### src/rtl/sips_pkg.sv
// sips_pkg: shared encodings for the sips_core processor.
// Latency: n/a (constants, types and one pure function).
// Backpressure: n/a.
package sips_pkg;

  // Control sequencer states.
  typedef enum logic [1:0] {
    ST_FETCH = 2'd0,
    ST_EXEC  = 2'd1,
    ST_MEMRD = 2'd2,
    ST_HALT  = 2'd3
  } state_e;

  // Major opcodes, instr[15:11]. 0ffff is ALU, 11xxx is NOP.
  localparam logic [4:0] OP_BCC0 = 5'b10000;
  localparam logic [4:0] OP_BCC1 = 5'b10001;
  localparam logic [4:0] OP_JAL  = 5'b10010;
  localparam logic [4:0] OP_HALT = 5'b10011;
  localparam logic [4:0] OP_LD   = 5'b10100;
  localparam logic [4:0] OP_ST   = 5'b10101;
  localparam logic [4:0] OP_IN   = 5'b10110;
  localparam logic [4:0] OP_OUT  = 5'b10111;

  // ALU function codes, instr[14:11] when instr[15]==0. 11..15 are NOP.
  localparam logic [3:0] ALU_ADD = 4'd0;
  localparam logic [3:0] ALU_SUB = 4'd1;
  localparam logic [3:0] ALU_AND = 4'd2;
  localparam logic [3:0] ALU_OR  = 4'd3;
  localparam logic [3:0] ALU_XOR = 4'd4;
  localparam logic [3:0] ALU_SHL = 4'd5;
  localparam logic [3:0] ALU_SHR = 4'd6;
  localparam logic [3:0] ALU_SAR = 4'd7;
  localparam logic [3:0] ALU_MOV = 4'd8;
  localparam logic [3:0] ALU_NOT = 4'd9;
  localparam logic [3:0] ALU_CMP = 4'd10;

  // Branch condition codes, instr[10:8] of a Bcc.
  localparam logic [2:0] CC_EQ = 3'd0;  // Z
  localparam logic [2:0] CC_VS = 3'd1;  // V
  localparam logic [2:0] CC_GT = 3'd2;  // ~Z & ~(N^V)
  localparam logic [2:0] CC_GE = 3'd3;  // ~(N^V)
  localparam logic [2:0] CC_HI = 3'd4;  // ~(C|Z)
  localparam logic [2:0] CC_CC = 3'd5;  // ~C
  localparam logic [2:0] CC_MI = 3'd6;  // N
  localparam logic [2:0] CC_AL = 3'd7;  // always

  typedef struct packed {
    logic n;
    logic z;
    logic v;
    logic c;
  } flags_t;

  function automatic logic cond_eval(input logic [2:0] cc, input flags_t f);
    logic r;
    case (cc)
      CC_EQ:   r = f.z;
      CC_VS:   r = f.v;
      CC_GT:   r = ~f.z & ~(f.n ^ f.v);
      CC_GE:   r = ~(f.n ^ f.v);
      CC_HI:   r = ~(f.c | f.z);
      CC_CC:   r = ~f.c;
      CC_MI:   r = f.n;
      default: r = 1'b1;
    endcase
    return r;
  endfunction

endpackage

### src/rtl/sips_alu.sv
// sips_alu: combinational ALU and {N,Z,V,C} flag generator.
// Latency: 0 cycles (pure combinational).
// Backpressure: none.
// Ports: func (4b code), a/b operands -> result, flags, wr_en (write rd), flag_en (update flags).
module sips_alu
  import sips_pkg::*;
#(
  parameter int DATA_W = 8
) (
  input  logic [3:0]        func,
  input  logic [DATA_W-1:0] a,
  input  logic [DATA_W-1:0] b,
  output logic [DATA_W-1:0] result,
  output flags_t            flags,
  output logic              wr_en,
  output logic              flag_en
);

  logic [DATA_W:0]        sum_x;
  logic [DATA_W:0]        diff_x;
  logic [DATA_W:0]        shl_x;
  logic [DATA_W:0]        shr_x;
  logic signed [DATA_W:0] sar_x;
  logic                   carry;
  logic                   ovf;

  always_comb begin
    // One extra bit catches carry/borrow; for right shifts the extra low
    // bit catches the last bit shifted out (including amounts >= DATA_W).
    sum_x  = {1'b0, a} + {1'b0, b};
    diff_x = {1'b0, a} - {1'b0, b};
    shl_x  = {1'b0, a} << b;
    shr_x  = {a, 1'b0} >> b;
    sar_x  = $signed({a, 1'b0}) >>> b;

    result  = '0;
    carry   = 1'b0;
    ovf     = 1'b0;
    wr_en   = (func < ALU_CMP);
    flag_en = (func <= ALU_CMP);

    case (func)
      ALU_ADD: begin
        result = sum_x[DATA_W-1:0];
        carry  = sum_x[DATA_W];
        ovf    = (a[DATA_W-1] == b[DATA_W-1]) && (result[DATA_W-1] != a[DATA_W-1]);
      end
      ALU_SUB, ALU_CMP: begin
        result = diff_x[DATA_W-1:0];
        carry  = diff_x[DATA_W];
        ovf    = (a[DATA_W-1] != b[DATA_W-1]) && (result[DATA_W-1] != a[DATA_W-1]);
      end
      ALU_AND: result = a & b;
      ALU_OR:  result = a | b;
      ALU_XOR: result = a ^ b;
      ALU_SHL: begin
        result = shl_x[DATA_W-1:0];
        carry  = shl_x[DATA_W];
      end
      ALU_SHR: begin
        result = shr_x[DATA_W:1];
        carry  = shr_x[0];
      end
      ALU_SAR: begin
        result = sar_x[DATA_W:1];
        carry  = sar_x[0];
      end
      ALU_MOV: result = b;
      ALU_NOT: result = ~a;
      default: result = '0;
    endcase

    flags.n = result[DATA_W-1];
    flags.z = (result == '0);
    flags.v = ovf;
    flags.c = carry;
  end

endmodule

### src/rtl/sips_core.sv
// sips_core: multi-cycle processor, 16-bit instructions, 8 regs, port I/O.
// Latency: 2 cycles per instruction (FETCH, EXEC), LD 3 (adds MEMRD); HALT parks until rst.
// Backpressure: none; imem/dmem are fixed one-cycle-latency, no stall input.
// Ports: clk/rst; imem_addr->imem_data (16b, next cycle); dmem_addr/wdata/wen, dmem_rdata
// (next cycle); in_port/out_port packed NPORT x DATA_W; halted.
module sips_core
  import sips_pkg::*;
#(
  parameter int DATA_W = 8,
  parameter int PC_W   = 8,
  parameter int NPORT  = 4
) (
  input  logic                    clk,
  input  logic                    rst,
  output logic [PC_W-1:0]         imem_addr,
  input  logic [15:0]             imem_data,
  output logic [DATA_W-1:0]       dmem_addr,
  output logic [DATA_W-1:0]       dmem_wdata,
  output logic                    dmem_wen,
  input  logic [DATA_W-1:0]       dmem_rdata,
  input  logic [NPORT*DATA_W-1:0] in_port,
  output logic [NPORT*DATA_W-1:0] out_port,
  output logic                    halted
);

  localparam int PSEL_W = (NPORT > 1) ? $clog2(NPORT) : 1;

  state_e                    state_q, state_d;
  logic [PC_W-1:0]           pc_q, pc_d;
  logic [7:0][DATA_W-1:0]    regs_q, regs_d;
  flags_t                    flags_q, flags_d;
  logic [NPORT*DATA_W-1:0]   out_q, out_d;
  logic [2:0]                ld_dst_q, ld_dst_d;

  // Decode straight from imem_data, which is valid throughout EXEC.
  logic [4:0]        op;
  logic [2:0]        rd;
  logic [DATA_W-1:0] a_val;
  logic [DATA_W-1:0] b_val;
  logic [PC_W-1:0]   pc_inc;
  logic [PC_W-1:0]   b_pc;
  logic [PSEL_W-1:0] port_sel;
  logic              taken;

  logic [DATA_W-1:0] alu_res;
  flags_t            alu_flags;
  logic              alu_wr;
  logic              alu_flag_en;

  assign op       = imem_data[15:11];
  assign rd       = imem_data[3:1];
  assign a_val    = regs_q[imem_data[10:8]];
  assign b_val    = imem_data[0] ? DATA_W'(imem_data[7:4]) : regs_q[imem_data[6:4]];
  assign pc_inc   = pc_q + 1'b1;
  assign b_pc     = PC_W'(b_val);
  assign port_sel = (NPORT > 1) ? PSEL_W'(b_val) : '0;
  assign taken    = op[0] ^ cond_eval(imem_data[10:8], flags_q);

  sips_alu #(.DATA_W(DATA_W)) u_alu (
    .func    (op[3:0]),
    .a       (a_val),
    .b       (b_val),
    .result  (alu_res),
    .flags   (alu_flags),
    .wr_en   (alu_wr),
    .flag_en (alu_flag_en)
  );

  always_comb begin
    state_d    = state_q;
    pc_d       = pc_q;
    regs_d     = regs_q;
    flags_d    = flags_q;
    out_d      = out_q;
    ld_dst_d   = ld_dst_q;
    dmem_addr  = '0;
    dmem_wdata = '0;
    dmem_wen   = 1'b0;

    unique case (state_q)
      ST_FETCH: state_d = ST_EXEC;
      ST_EXEC: begin
        state_d = ST_FETCH;
        pc_d    = pc_inc;
        if (!op[4]) begin
          if (alu_wr)      regs_d[rd] = alu_res;
          if (alu_flag_en) flags_d    = alu_flags;
        end else begin
          case (op)
            OP_BCC0, OP_BCC1: if (taken) pc_d = b_pc;
            OP_JAL: begin
              regs_d[rd] = DATA_W'(pc_inc);
              pc_d       = b_pc;
            end
            OP_HALT: begin
              pc_d    = pc_q;
              state_d = ST_HALT;
            end
            OP_LD: begin
              // PC advances now; MEMRD only retires the read data.
              dmem_addr = b_val;
              ld_dst_d  = rd;
              state_d   = ST_MEMRD;
            end
            OP_ST: begin
              dmem_addr  = b_val;
              dmem_wdata = a_val;
              dmem_wen   = 1'b1;
            end
            OP_IN:  regs_d[rd] = in_port[port_sel*DATA_W +: DATA_W];
            OP_OUT: out_d[port_sel*DATA_W +: DATA_W] = a_val;
            default: ;  // 11xxx: NOP
          endcase
        end
      end
      ST_MEMRD: begin
        regs_d[ld_dst_q] = dmem_rdata;
        state_d          = ST_FETCH;
      end
      ST_HALT: ;
    endcase
  end

  always_ff @(posedge clk) begin
    if (rst) begin
      state_q  <= ST_FETCH;
      pc_q     <= '0;
      regs_q   <= '0;
      flags_q  <= '0;
      out_q    <= '0;
      ld_dst_q <= '0;
    end else begin
      state_q  <= state_d;
      pc_q     <= pc_d;
      regs_q   <= regs_d;
      flags_q  <= flags_d;
      out_q    <= out_d;
      ld_dst_q <= ld_dst_d;
    end
  end

  assign imem_addr = pc_q;
  assign out_port  = out_q;
  assign halted    = (state_q == ST_HALT);

endmodule
### config.mk
export PLATFORM = asap7
export DESIGN_NAME = sips_core
export DESIGN_NICKNAME = d
export VERILOG_FILES = /design/src/rtl/sips_pkg.sv /design/src/rtl/sips_alu.sv /design/src/rtl/sips_core.sv
export SDC_FILE = /design/constraint.sdc
export NUM_CORES = 1
export LEC_CHECK = 0
export ABC_AREA = 1
export BUFFER_PORTS_ARGS = -buffer_cell BUFx2_ASAP7_75t_R
export CAP_MARGIN = 15
export CORE_UTILIZATION = 38
export CORNER = TC
export DETAILED_ROUTE_END_ITERATION = 7
export GPL_TIMING_DRIVEN = 0
export SLEW_MARGIN = 20
export SYNTH_ARGS = -nofsm -noshare
export SYNTH_HDL_FRONTEND = slang
export SYNTH_SLANG_ARGS = --single-unit
### constraint.sdc
# times in ps, capacitances in fF
create_clock -name clk -period 850 [get_ports clk]
set_clock_uncertainty 15 [all_clocks]
set_input_delay 127.5 -clock clk [delete_from_list [all_inputs] [get_ports clk]]
set_output_delay 127.5 -clock clk [all_outputs]
set_load 0.5 [all_outputs]
==> metrics.csv, run 1 <==
stage,metric,value,unit
synthesis,synth_simple_gate_area_share,28.94,%
synthesis,synth_compound_area_share,39.84,%
clocking,ctsRootBufferMaster,BUFx4_ASAP7_75t_R,
synthesis,postSynthRegisterBits,113,
routing,drt-pass1-iter-count,4,
synthesis,synth.yosys.seq_area_share,19.16,%
floorplan,i_o_pins,116,
synthesis,synth.net_count,1633,
timing,setup-tns-final,0,ps
critical_path,worstReg2RegStart,regs_q[17],
clocking,tritoncts_clock_tree,done,
critical_path,r2r_cells,21,
global_routing,grt_util_all_layers,11.98,%
flow_run,timing.max_cap.violations,0,
synthesis,syn_avg_cell_area,0.1097,µm²
critical_path,r2r_setup_slack,145,ps
clocking,insertion_delay,91,ps
clocking,clk_pin_slew_worst_paths,14,ps
routing,drcViolationCount,0,
synthesis,synth_top_cell_area_share,19.16,%
final_layout,drive_above_1_share,30.25,%
timing,fmax,1309,MHz
clocking,number_of_h_tree_branching_levels,4,
power_and_ir_drop,post-layout-total-power,0.5265,mW
global_routing,grt_pass1_vias,13100,
clocking,tritoncts.num_buffers,17,
synthesis,synth.largest_area_cell,DFFHQNx1_ASAP7_75t_R,
synthesis,yosys.cell_count.top_type,NOR2x1_ASAP7_75t_R,
place,buffer_ports.inserted,107,
routing,detail_route.wl_per_cell,2.900,µm
floorplan,die_height,23.28,µm
global_routing,grt_overflow_total,0,
floorplan,floorplan.die.width,23.28,µm
clocking,cts.path.max_buffers,2,
timing,grt_setup_unrepaired,false,
critical_path,cp.arrival,819,ps
timing,final_hold_viol_count,0,
clocking,cts_post_setup_buffers_inserted,0,
power_and_ir_drop,power_density,2774,mW/mm²
timing,fin_crit,763.7,ps
place,dp.final_hpwl,4.406,mm
synthesis,ys.flop_type,DFFHQNx1_ASAP7_75t_R,
floorplan,floorplan.rows,78,
final_layout,fillerInstances,2351,
timing,final_min_period_over_clock_period,89.85,%
timing,worst_pin_slew,173.1,ps
power_and_ir_drop,ir_worst_vdd,0.001962,V
critical_path,worst_ep_required_time,905,ps
routing,postRouteWirelength,5.400,mm
critical_path,crit_start,imem_data[4],
routing,postRouteAntennaNets,0,
critical_path,timing.critical_path.slowest_cell_delay,59,ps
critical_path,crit_path_top_delay_cell,FAx1_ASAP7_75t_R,
critical_path,crit_path_start_kind,primary input,
final_layout,nNetsFinal,1759,
routing,detailroute.via_count,14740,
synthesis,synth_xor_xnor_area_share,1.212,%
place,routabilityCongestion,0.6353,
clocking,cts_resized,0,
final_layout,synthToLayoutAreaGrowth,10.37,%
place,place_ws,11.64,ps
final_layout,antenna-diode-count,0,
floorplan,floorplan.initialDensity,38.48,%
power_and_ir_drop,leakage_component_of_the_power,182.2,nW
floorplan,area_of_the_core,446.9,µm²
clocking,clock-sinks,113,
critical_path,critical_path_peak_fanout,10,
routing,detail_route.iter0.violations,242,
critical_path,r2r_end,regs_q[60],
synthesis,post_synthesis_async_set_or_reset_flop_share,0,%
critical_path,critical_path_type,primary input to register,
timing,final_max_slew_viol_count,0,
final_layout,finish.instance_area,189.8,µm²
synthesis,synth.lib_cells_used.distinct,44,
floorplan,die_outline_area,541.7,µm²
critical_path,timing.critical_path.to_type,register,
critical_path,critical_path_cell_by_cell,BUFx2 -> BUFx4f -> BUFx4f -> OAI21x1 -> NOR2x1 -> NOR2x1 -> NOR2x1 -> OAI22x1 -> BUFx2 -> BUFx2 -> FAx1 -> MAJx2 -> AOI21x1 -> INVx1 -> FAx1 -> OA22x2 -> NAND3x1 -> NOR3x1 -> OAI21x1 -> NOR3x1 -> INVx1 -> AO22x1 -> NAND2x1 -> AOI21x1,
routing,vias_per_cell,7.914,
synthesis,netlist_area,172.0,µm²
global_routing,pin_count_of_the_biggest_net_entering_global_routing,17,
timing,layout_setup_ws,86.25,ps
worst_hold_path,hold_path.class,register to register,
synthesis,postSynthCellCount,1568,
run_status,run_status,finished clean,
timing,setup-violations-final,0,
synthesis,synth_area_leaders,"DFFHQNx1_ASAP7_75t_R, NOR2x1_ASAP7_75t_R, OA21x2_ASAP7_75t_R, AOI21x1_ASAP7_75t_R, OAI21x1_ASAP7_75t_R",
global_routing,grt_first_pass_wirelength,7.805,mm
timing,timing.hold.ws,51.23,ps
synthesis,synth_adder_area_share,0.9833,%
synthesis,synth.cells.most_frequent,"NOR2x1_ASAP7_75t_R, INVx1_ASAP7_75t_R, OA21x2_ASAP7_75t_R, NAND2x1_ASAP7_75t_R",
critical_path,cp-endpoint,regs_q[60],
timing,slew_headroom,45.90,%
place,placement.cell_area,184.4,µm²
synthesis,yosysWarnings,1,
clocking,holdBufCountCts,0,
synthesis,synth_comb_area_leader,compound AO/OA/AOI/OAI gates,
[metrics by stage]
step | instances | util, %
final | 1862 | 42.47
after global routing | 1862 | 42.47
after CTS | 1862 | 42.47
after detailed placement | 1831 | 41.25
after global placement | 1831 | 41.25
after floorplan | 1568 | -
[placed cells by master (no fill, tap or decap), types with 3 or more instances in the layout]
cell type and instances:
INVx2_ASAP7_75t_R 8, AO22x1_ASAP7_75t_R 15, INVx3_ASAP7_75t_R 7, OR3x1_ASAP7_75t_R 22, BUFx3_ASAP7_75t_R 14, OA21x2_ASAP7_75t_R 161
AOI221x1_ASAP7_75t_R 5, BUFx5_ASAP7_75t_R 3, BUFx4f_ASAP7_75t_R 8, NAND2x1_ASAP7_75t_R 153, BUFx10_ASAP7_75t_R 16, OAI22x1_ASAP7_75t_R 10
AO221x1_ASAP7_75t_R 4, AND2x2_ASAP7_75t_R 51, FAx1_ASAP7_75t_R 7, NAND3x1_ASAP7_75t_R 12, NOR3x1_ASAP7_75t_R 9, OR2x2_ASAP7_75t_R 3
AOI21x1_ASAP7_75t_R 131, BUFx12f_ASAP7_75t_R 4, AOI211x1_ASAP7_75t_R 7, DFFHQNx1_ASAP7_75t_R 113, NAND2x2_ASAP7_75t_R 10, AND3x1_ASAP7_75t_R 35
AO21x1_ASAP7_75t_R 118, XOR2x2_ASAP7_75t_R 13, NOR2x2_ASAP7_75t_R 12, INVx6_ASAP7_75t_R 4, BUFx2_ASAP7_75t_R 156, OR4x1_ASAP7_75t_R 8
OAI21x1_ASAP7_75t_R 131, INVx1_ASAP7_75t_R 186, AOI22x1_ASAP7_75t_R 9, BUFx6f_ASAP7_75t_R 7, NOR2x1_ASAP7_75t_R 208, OA211x2_ASAP7_75t_R 25
AO32x1_ASAP7_75t_R 5
[where the power goes]
group	internal, mW	total, mW	switching [mW]
Sequential	0.165	0.169	0.00450
Combinational	0.0537	0.159	0.105
Clock	0.120	0.199	0.0790
[registers in the layout (all words and copies together), names as in the netlist]
signal     flops
regs_q        64
out_port      32
imem_addr      8
flags_q        4
ld_dst_q       3
state_q        2
[critical path, delay by kind of cell]
| kind | cells | cell delay [ps] |
|---|---|---|
| and+or+nand+nor | 7 | 122 |
| adders and majority gates | 3 | 138 |
| buffers and inverters | 7 | 240 |
| AOI/OAI and AO/OA | 7 | 177 |
[cell families after synthesis]
logic type	count (synthesis)
AO/OA/AOI/OAI	622
AND/OR/NAND/NOR	528
buffers and inverters	283
flip-flops	113
XOR/XNOR	13
adder cells (fa/ha/maj)	9
[worst min path at each step]
stage | from | endpoint | cells past startpoint
6_report | flags_q[3] | flags_q[3] | 1
5_1_grt | out_port[7] | out_port[7] | 2
4_1_cts | flags_q[3] | flags_q[3] | 1
3_5_place_dp | flags_q[3] | flags_q[3] | 1
3_3_place_gp | flags_q[3] | flags_q[3] | 1
2_1_floorplan | flags_q[3] | flags_q[3] | 1
[layer usage]
| layer | global-route usage (%) | vias up | wire [µm] |
|---|---|---|---|
| M7 | 0 | - | 0 |
| M6 | 0 | 0 | 0 |
| M5 | 2.588 | 0 | 158 |
| M4 | 2.863 | 137 | 503 |
| M3 | 24.98 | 974 | 2676 |
| M2 | 27.59 | 8138 | 2062 |
| M1 | - | 5487 | - |
[final cells by class]
class	instances	area [µm²]	area share, %
plain buffers	82	7.786	4.101
flip-flops and latches	113	32.95	17.36
clock buffers	23	4.709	2.481
well taps	156	4.549	2.396
repair buffers	107	7.800	4.109
inverters	201	9.185	4.839
multi-input cells	1172	122.1	64.31
clock inverters	8	0.7727	0.4071
No activity file was read; power rests on OpenSTA's default activity.
==> run 2, diff against run 1 <==
--- a/config.mk
+++ b/config.mk
@@ -5,7 +5,6 @@
 export SDC_FILE = /design/constraint.sdc
 export NUM_CORES = 1
 export LEC_CHECK = 0
-export ABC_AREA = 1
 export BUFFER_PORTS_ARGS = -buffer_cell BUFx2_ASAP7_75t_R
 export CAP_MARGIN = 15
 export CORE_UTILIZATION = 38
==> run 2 against run 1 <==
Effect of this change:
- synthesized cell count decreased by 14%
- sequential share of layout area increased by 1.5 points
- flip-flop and latch count unchanged
- combinational power about the same
- clock power decreased by 3%
- largest power group unchanged
- non-clock buffer count increased by 21
- largest cell class unchanged
- worst hold slack got worse by 6.4 ps
- setup slack got worse by 34 ps
- routed wire length decreased by 3.7%
- clock-buffer cell count decreased by 4
- register-to-register slack got worse by 49 ps
- via count decreased by 1.1%
- critical endpoint is now regs_q[4]
==> metrics.csv, run 2 <==
stage,metric,value,unit
floorplan,i_o_pins,116,
routing,detail_route.iter0.violations,601,
place,routabilityCongestion,0.6085,
timing,final_min_period_over_clock_period,93.80,%
routing,detailroute.via_count,14580,
place,placement.cell_area,168.0,µm²
floorplan,die_outline_area,495.2,µm²
final_layout,drive_above_1_share,39.57,%
final_layout,post_layout_nonfiller_instances,1644,
critical_path,critical_path_cell_by_cell,BUFx2 -> INVx1 -> BUFx2 -> AO21x1 -> AOI22x1 -> AOI22x1 -> INVx1 -> BUFx2 -> BUFx2 -> FAx1 -> OA221x2 -> AO32x1 -> AO221x1 -> AND2x2 -> FAx1 -> OAI22x1 -> AO21x1 -> OR3x1 -> OR4x1 -> OA21x2 -> AO221x1 -> AND3x1,
critical_path,critical_path_peak_fanout,10,
floorplan,area_of_the_core,403.5,µm²
critical_path,crit_start,imem_data[4],
synthesis,synth.largest_area_cell,DFFHQNx1_ASAP7_75t_R,
synthesis,synth.lib_cells_used.distinct,47,
clocking,clk_pin_slew_worst_paths,16,ps
critical_path,timing.critical_path.slowest_cell_delay,49,ps
critical_path,critical-path-top-cell-by-count,BUFx2_ASAP7_75t_R,
final_layout,finish.instance_area,174.7,µm²
clocking,insertion_delay,91,ps
synthesis,synth.net_count,1421,
critical_path,r2r_setup_slack,96,ps
floorplan,die_height,22.25,µm
critical_path,crit_path_start_kind,primary input,
timing,final_max_slew_viol_count,0,
synthesis,synth.cells.most_frequent,"NAND2x1_ASAP7_75t_R, INVx1_ASAP7_75t_R, OA211x2_ASAP7_75t_R, AO21x1_ASAP7_75t_R, DFFHQNx1_ASAP7_75t_R",
power_and_ir_drop,leakage_component_of_the_power,158.8,nW
power_and_ir_drop,post-layout-total-power,0.5185,mW
critical_path,worst_ep_required_time,913,ps
routing,detail_route.wl_per_cell,3.164,µm
global_routing,grt_first_pass_wirelength,7.514,mm
global_routing,grt_pass1_vias,12380,
synthesis,postSynthCellCount,1356,
critical_path,worstReg2RegStart,regs_q[25],
clocking,clock-sinks,113,
final_layout,synthToLayoutAreaGrowth,12.08,%
timing,fmax,1254,MHz
synthesis,post_synthesis_async_set_or_reset_flop_share,0,%
final_layout,layout.cells.most_common,BUFx2_ASAP7_75t_R,
routing,vias_per_cell,8.866,
floorplan,floorplan.initialDensity,38.63,%
critical_path,r2r_end,regs_q[60],
power_and_ir_drop,power_density,2968,mW/mm²
critical_path,cp.arrival,861,ps
synthesis,synth_top_cell_area_share,21.14,%
critical_path,timing.critical_path.to_type,register,
timing,slew_headroom,62.90,%
timing,layout_setup_ws,52.69,ps
timing,grt_setup_unrepaired,false,
clocking,number_of_h_tree_branching_levels,4,
final_layout,mostFrequentLayoutCells,"BUFx2_ASAP7_75t_R, NAND2x1_ASAP7_75t_R, INVx1_ASAP7_75t_R",
global_routing,grt_overflow_total,0,
critical_path,critical_path_type,primary input to register,
synthesis,syn_avg_cell_area,0.1149,µm²
timing,worst_pin_slew,118.7,ps
global_routing,grt_util_all_layers,12.19,%
routing,drcViolationCount,0,
worst_hold_path,hold_path.class,register to register,
critical_path,r2r_cells,20,
flow_run,timing.max_cap.violations,0,
clocking,tritoncts.num_buffers,17,
synthesis,yosys.cell_count.top_type,NAND2x1_ASAP7_75t_R,
synthesis,synth_area_leaders,"DFFHQNx1_ASAP7_75t_R, OA211x2_ASAP7_75t_R, NAND2x1_ASAP7_75t_R, AO21x1_ASAP7_75t_R, AO221x1_ASAP7_75t_R",
critical_path,cp-endpoint,regs_q[4],
synthesis,synth.yosys.seq_area_share,21.14,%
global_routing,pin_count_of_the_biggest_net_entering_global_routing,17,
final_layout,biggest_register,regs_q,
place,dp.cells,1612,
final_layout,antenna-diode-count,0,
final_layout,nNetsFinal,1548,
synthesis,yosysWarnings,1,
timing,setup-violations-final,0,
synthesis,netlist_area,155.9,µm²
routing,drt-pass1-iter-count,6,
clocking,cts_post_setup_buffers_inserted,0,
run_status,run_status,finished clean,
place,dp.final_hpwl,4.111,mm
clocking,ctsRootBufferMaster,BUFx4_ASAP7_75t_R,
routing,postRouteWirelength,5.202,mm
floorplan,floorplan.die.width,22.25,µm
final_layout,largest_register_ff_count,64,
routing,postRouteAntennaNets,0,
timing,fin_crit,797.3,ps
power_and_ir_drop,ir_worst_vdd,0.001471,V
place,buffer_ports.inserted,108,
critical_path,crit_path_top_delay_cell,FAx1_ASAP7_75t_R,
clocking,cts.path.max_buffers,2,
synthesis,ys.flop_type,DFFHQNx1_ASAP7_75t_R,
place,place_ws,-19.68,ps
clocking,tritoncts_clock_tree,done,
floorplan,floorplan.rows,74,
synthesis,postSynthRegisterBits,113,
clocking,holdBufCountCts,0,
timing,final_hold_viol_count,0,
clocking,cts_resized,0,
## run 2: through the flow
step	util, %	hold slack [ps]	setup TNS, ps
after floorplan	-	41.30	0
after global placement	41.65	43.67	-182.3
after detailed placement	41.65	44.31	-157.1
after CTS	43.29	42.17	0
after global routing	43.29	41.99	0
final	43.29	44.83	0
## run 2: worst min path at each step
stage	startpoint	endpoint	slack [ps]	cells past startpoint
finish	regs_q[5]	regs_q[5]	45	1
CTS	rst	regs_q[6]	42	2
global placement	regs_q[5]	regs_q[5]	44	1
floorplan	regs_q[37]	regs_q[37]	41	1
global route	rst	regs_q[6]	42	2
detailed placement	regs_q[5]	regs_q[5]	44	1
## run 2: report_power, final
group | total (mW) | internal, mW | switching (mW)
logic | 0.161 | 0.0672 | 0.0935
registers | 0.165 | 0.162 | 0.00314
clock network | 0.193 | 0.109 | 0.0839
## run 2: worst max-delay path, delay by kind of cell
kind	cells	cell delay, ps
buffers and inverters	6	197
and+or+nand+nor	4	118
adders and majority gates	2	93
AOI/OAI and AO/OA	10	310
## run 2: cell families after synthesis
family	synth area share, %
adders and majority gates	1.338
AOI/OAI and AO/OA	38.77
DFF	21.14
xor gates and xnor gates	1.132
buffers and inverters	9.111
and+or+nand+nor	28.50
## run 2: area by class of cell
cell class	instances	area, µm²
plain buffers	102	8.106
clock buffers	19	4.010
clock inverters	13	2.624
fillers	2097	228.8
inverters	139	6.094
multi-input cells	1002	108.7
flip-flops and latches	113	32.95
well taps	148	4.316
repair buffers	108	7.873
## run 2: metal layers
metal	vias to the layer above	routed length, µm	global-route usage [%]
M2	7987	1945	28.75
M7	-	0	0
M1	5238	-	-
M6	0	0	0
M3	1210	2568	25.29
M4	140	557	2.254
M5	0	130	2.589
==> run 3, diff against run 2 <==
--- a/config.mk
+++ b/config.mk
@@ -9,9 +9,10 @@
 export CAP_MARGIN = 15
 export CORE_UTILIZATION = 38
 export CORNER = TC
+export CTS_BUF_LIST = BUFx4_ASAP7_75t_R BUFx8_ASAP7_75t_R
 export DETAILED_ROUTE_END_ITERATION = 7
 export GPL_TIMING_DRIVEN = 0
-export SLEW_MARGIN = 20
+export SLEW_MARGIN = 0
 export SYNTH_ARGS = -nofsm -noshare
 export SYNTH_HDL_FRONTEND = slang
 export SYNTH_SLANG_ARGS = --single-unit
==> run 3 against run 2 <==
Effect of this change:
- non-clock buffer count did not move
- power fell by 7.0%
- die area did not move
- sequential share of layout area rose by 0.10 points
- critical path depth did not move
==> metrics.csv, run 3 (synthesis gave the netlist of run 2 again) <==
stage,metric,value,unit
place,routabilityCongestion,0.6085,
timing,grt_setup_unrepaired,false,
floorplan,floorplan.die.width,22.25,µm
place,placement.cell_area,168.0,µm²
clocking,insertion_delay,85,ps
routing,m4_wirelength,544,µm
final_layout,post-route-util,43.05,%
final_layout,antenna-diode-count,0,
critical_path,timing.critical_path.to_type,register,
global_routing,grt_util_all_layers,12.18,%
place,buffer_ports.inserted,108,
timing,worst_pin_slew,120.1,ps
final_layout,drive_above_1_share,39.57,%
clocking,cts_post_setup_buffers_inserted,0,
final_layout,nNetsFinal,1548,
global_routing,grt_pass1_vias,12380,
timing,final_min_period_over_clock_period,94.43,%
final_layout,mostFrequentLayoutCells,"BUFx2_ASAP7_75t_R, NAND2x1_ASAP7_75t_R, INVx1_ASAP7_75t_R",
final_layout,biggest_register,regs_q,
timing,setup-tns-final,0,ps
clocking,tritoncts_clock_tree,done,
final_layout,post_layout_nonfiller_instances,1644,
critical_path,critical_path_peak_fanout,10,
routing,postRouteWirelength,5.202,mm
clocking,clk_pin_slew_worst_paths,17,ps
routing,m2_length,1.946,mm
power_and_ir_drop,clock_power_share,32.5,%
power_and_ir_drop,leakage_component_of_the_power,156.9,nW
final_layout,finish.instance_area,173.7,µm²
routing,vias_per_cell,8.877,
routing,drt-pass1-iter-count,4,
power_and_ir_drop,seqPwrFrac,34.1,%
clocking,ctsRootBufferMaster,BUFx4_ASAP7_75t_R,
clocking,cts_resized,0,
timing,fin_crit,802.6,ps
critical_path,critical_path_type,primary input to register,
power_and_ir_drop,internal-power,0.3049,mW
timing,final_hold_viol_count,0,
timing,layout_setup_ws,47.36,ps
power_and_ir_drop,power_density,2776,mW/mm²
place,place_ws,-19.68,ps
routing,detail_route.iter0.violations,579,
clocking,tritoncts.num_buffers,17,
clocking,clock-sinks,113,
routing,detailroute.via_count,14590,
routing,detail_route.wl_per_cell,3.164,µm
routing,m3_length,2.574,mm
power_and_ir_drop,p_sw,0.1772,mW
floorplan,area_of_the_core,403.5,µm²
critical_path,crit_path_start_kind,primary input,
clocking,holdBufCountCts,0,
timing,fmax,1246,MHz
timing,slew_headroom,62.48,%
place,dp.final_hpwl,4.111,mm
global_routing,pin_count_of_the_biggest_net_entering_global_routing,17,
power_and_ir_drop,post-layout-total-power,0.4822,mW
final_layout,largest_register_ff_count,64,
floorplan,die_height,22.25,µm
timing,final_max_slew_viol_count,0,
final_layout,synthToLayoutAreaGrowth,11.46,%
global_routing,grt_overflow_total,0,
global_routing,grt_first_pass_wirelength,7.501,mm
floorplan,die_outline_area,495.2,µm²
clocking,cts.path.max_buffers,2,
power_and_ir_drop,ir_worst_vdd,0.001065,V
floorplan,floorplan.rows,74,
flow_run,timing.max_cap.violations,0,
run_status,run_status,finished clean,
floorplan,floorplan.initialDensity,38.63,%
power_and_ir_drop,power.share.combinational,33.3,%
routing,top_layer_used,M6,
floorplan,i_o_pins,116,
place,dp.cells,1612,
worst_hold_path,hold_path.class,register to register,
critical_path,cp.arrival,862,ps
timing,setup-violations-final,0,
final_layout,layout.cells.most_common,BUFx2_ASAP7_75t_R,
timing,timing.hold.ws,45.05,ps
routing,postRouteAntennaNets,0,
power_and_ir_drop,swShare,36.74,%
critical_path,worst_ep_required_time,910,ps
routing,drcViolationCount,0,
clocking,number_of_h_tree_branching_levels,4,
run 3: cell types whose count changed in the layout (fill, tap and decap cells not counted), sizes merged:
cell | before | now
BUF | 229 | 227
INV | 146 | 148
run 3: path summary, 6_finish.rpt:
| path | cells past startpoint | endpoint | slack [ps] | from |
|---|---|---|---|---|
| setup / recovery | 22 | regs_q[60] | 47 | imem_data[4] |
| hold / removal | 1 | regs_q[5] | 45 | regs_q[5] |
| setup reg to reg | 20 | regs_q[60] | 94 | regs_q[25] |
| hold reg to reg | 1 | regs_q[5] | 45 | regs_q[5] |
run 3: layout make-up:
class | instances | area (µm²)
clock inverters | 15 | 2.770
fillers | 2108 | 229.8
repair buffers | 108 | 7.873
clock buffers | 17 | 2.901
plain buffers | 102 | 8.106
well taps | 148 | 4.316
inverters | 139 | 6.094
flip-flops and latches | 113 | 32.95
multi-input cells | 1002 | 108.7
run 3: metal layers:
metal  GRT usage [%]  vias to the layer above
M1                 -                     5239
M4             2.324                      164
M5             2.541                        2
M2             28.70                     8024
M7                 0                        -
M3             25.26                     1165
M6                 0                        0
run 3: critical path, stage by stage:
cell	delay, ps
BUFx2_ASAP7_75t_R	20
INVx1_ASAP7_75t_R	29
BUFx2_ASAP7_75t_R	44
AO21x1_ASAP7_75t_R	29
AOI22x1_ASAP7_75t_R	17
AOI22x1_ASAP7_75t_R	31
INVx1_ASAP7_75t_R	19
BUFx2_ASAP7_75t_R	39
BUFx2_ASAP7_75t_R	47
FAx1_ASAP7_75t_R	50
OA221x2_ASAP7_75t_R	42
AO32x1_ASAP7_75t_R	29
AO221x1_ASAP7_75t_R	37
AND2x2_ASAP7_75t_R	25
FAx1_ASAP7_75t_R	44
OAI22x1_ASAP7_75t_R	21
AO21x1_ASAP7_75t_R	28
OR3x1_ASAP7_75t_R	31
OR4x1_ASAP7_75t_R	44
OA21x2_ASAP7_75t_R	41
AO221x1_ASAP7_75t_R	36
AND3x1_ASAP7_75t_R	17
run 3: power groups by stage:
stage | clock network (mW) | registers [mW] | logic, mW
4_1_cts | 0.157 | 0.165 | 0.158
2_1_floorplan | 0 | 0.170 | 0.126
3_5_place_dp | 0 | 0.170 | 0.158
3_3_place_gp | 0 | 0.170 | 0.157
6_report | 0.157 | 0.165 | 0.161
5_1_grt | 0.163 | 0.165 | 0.165
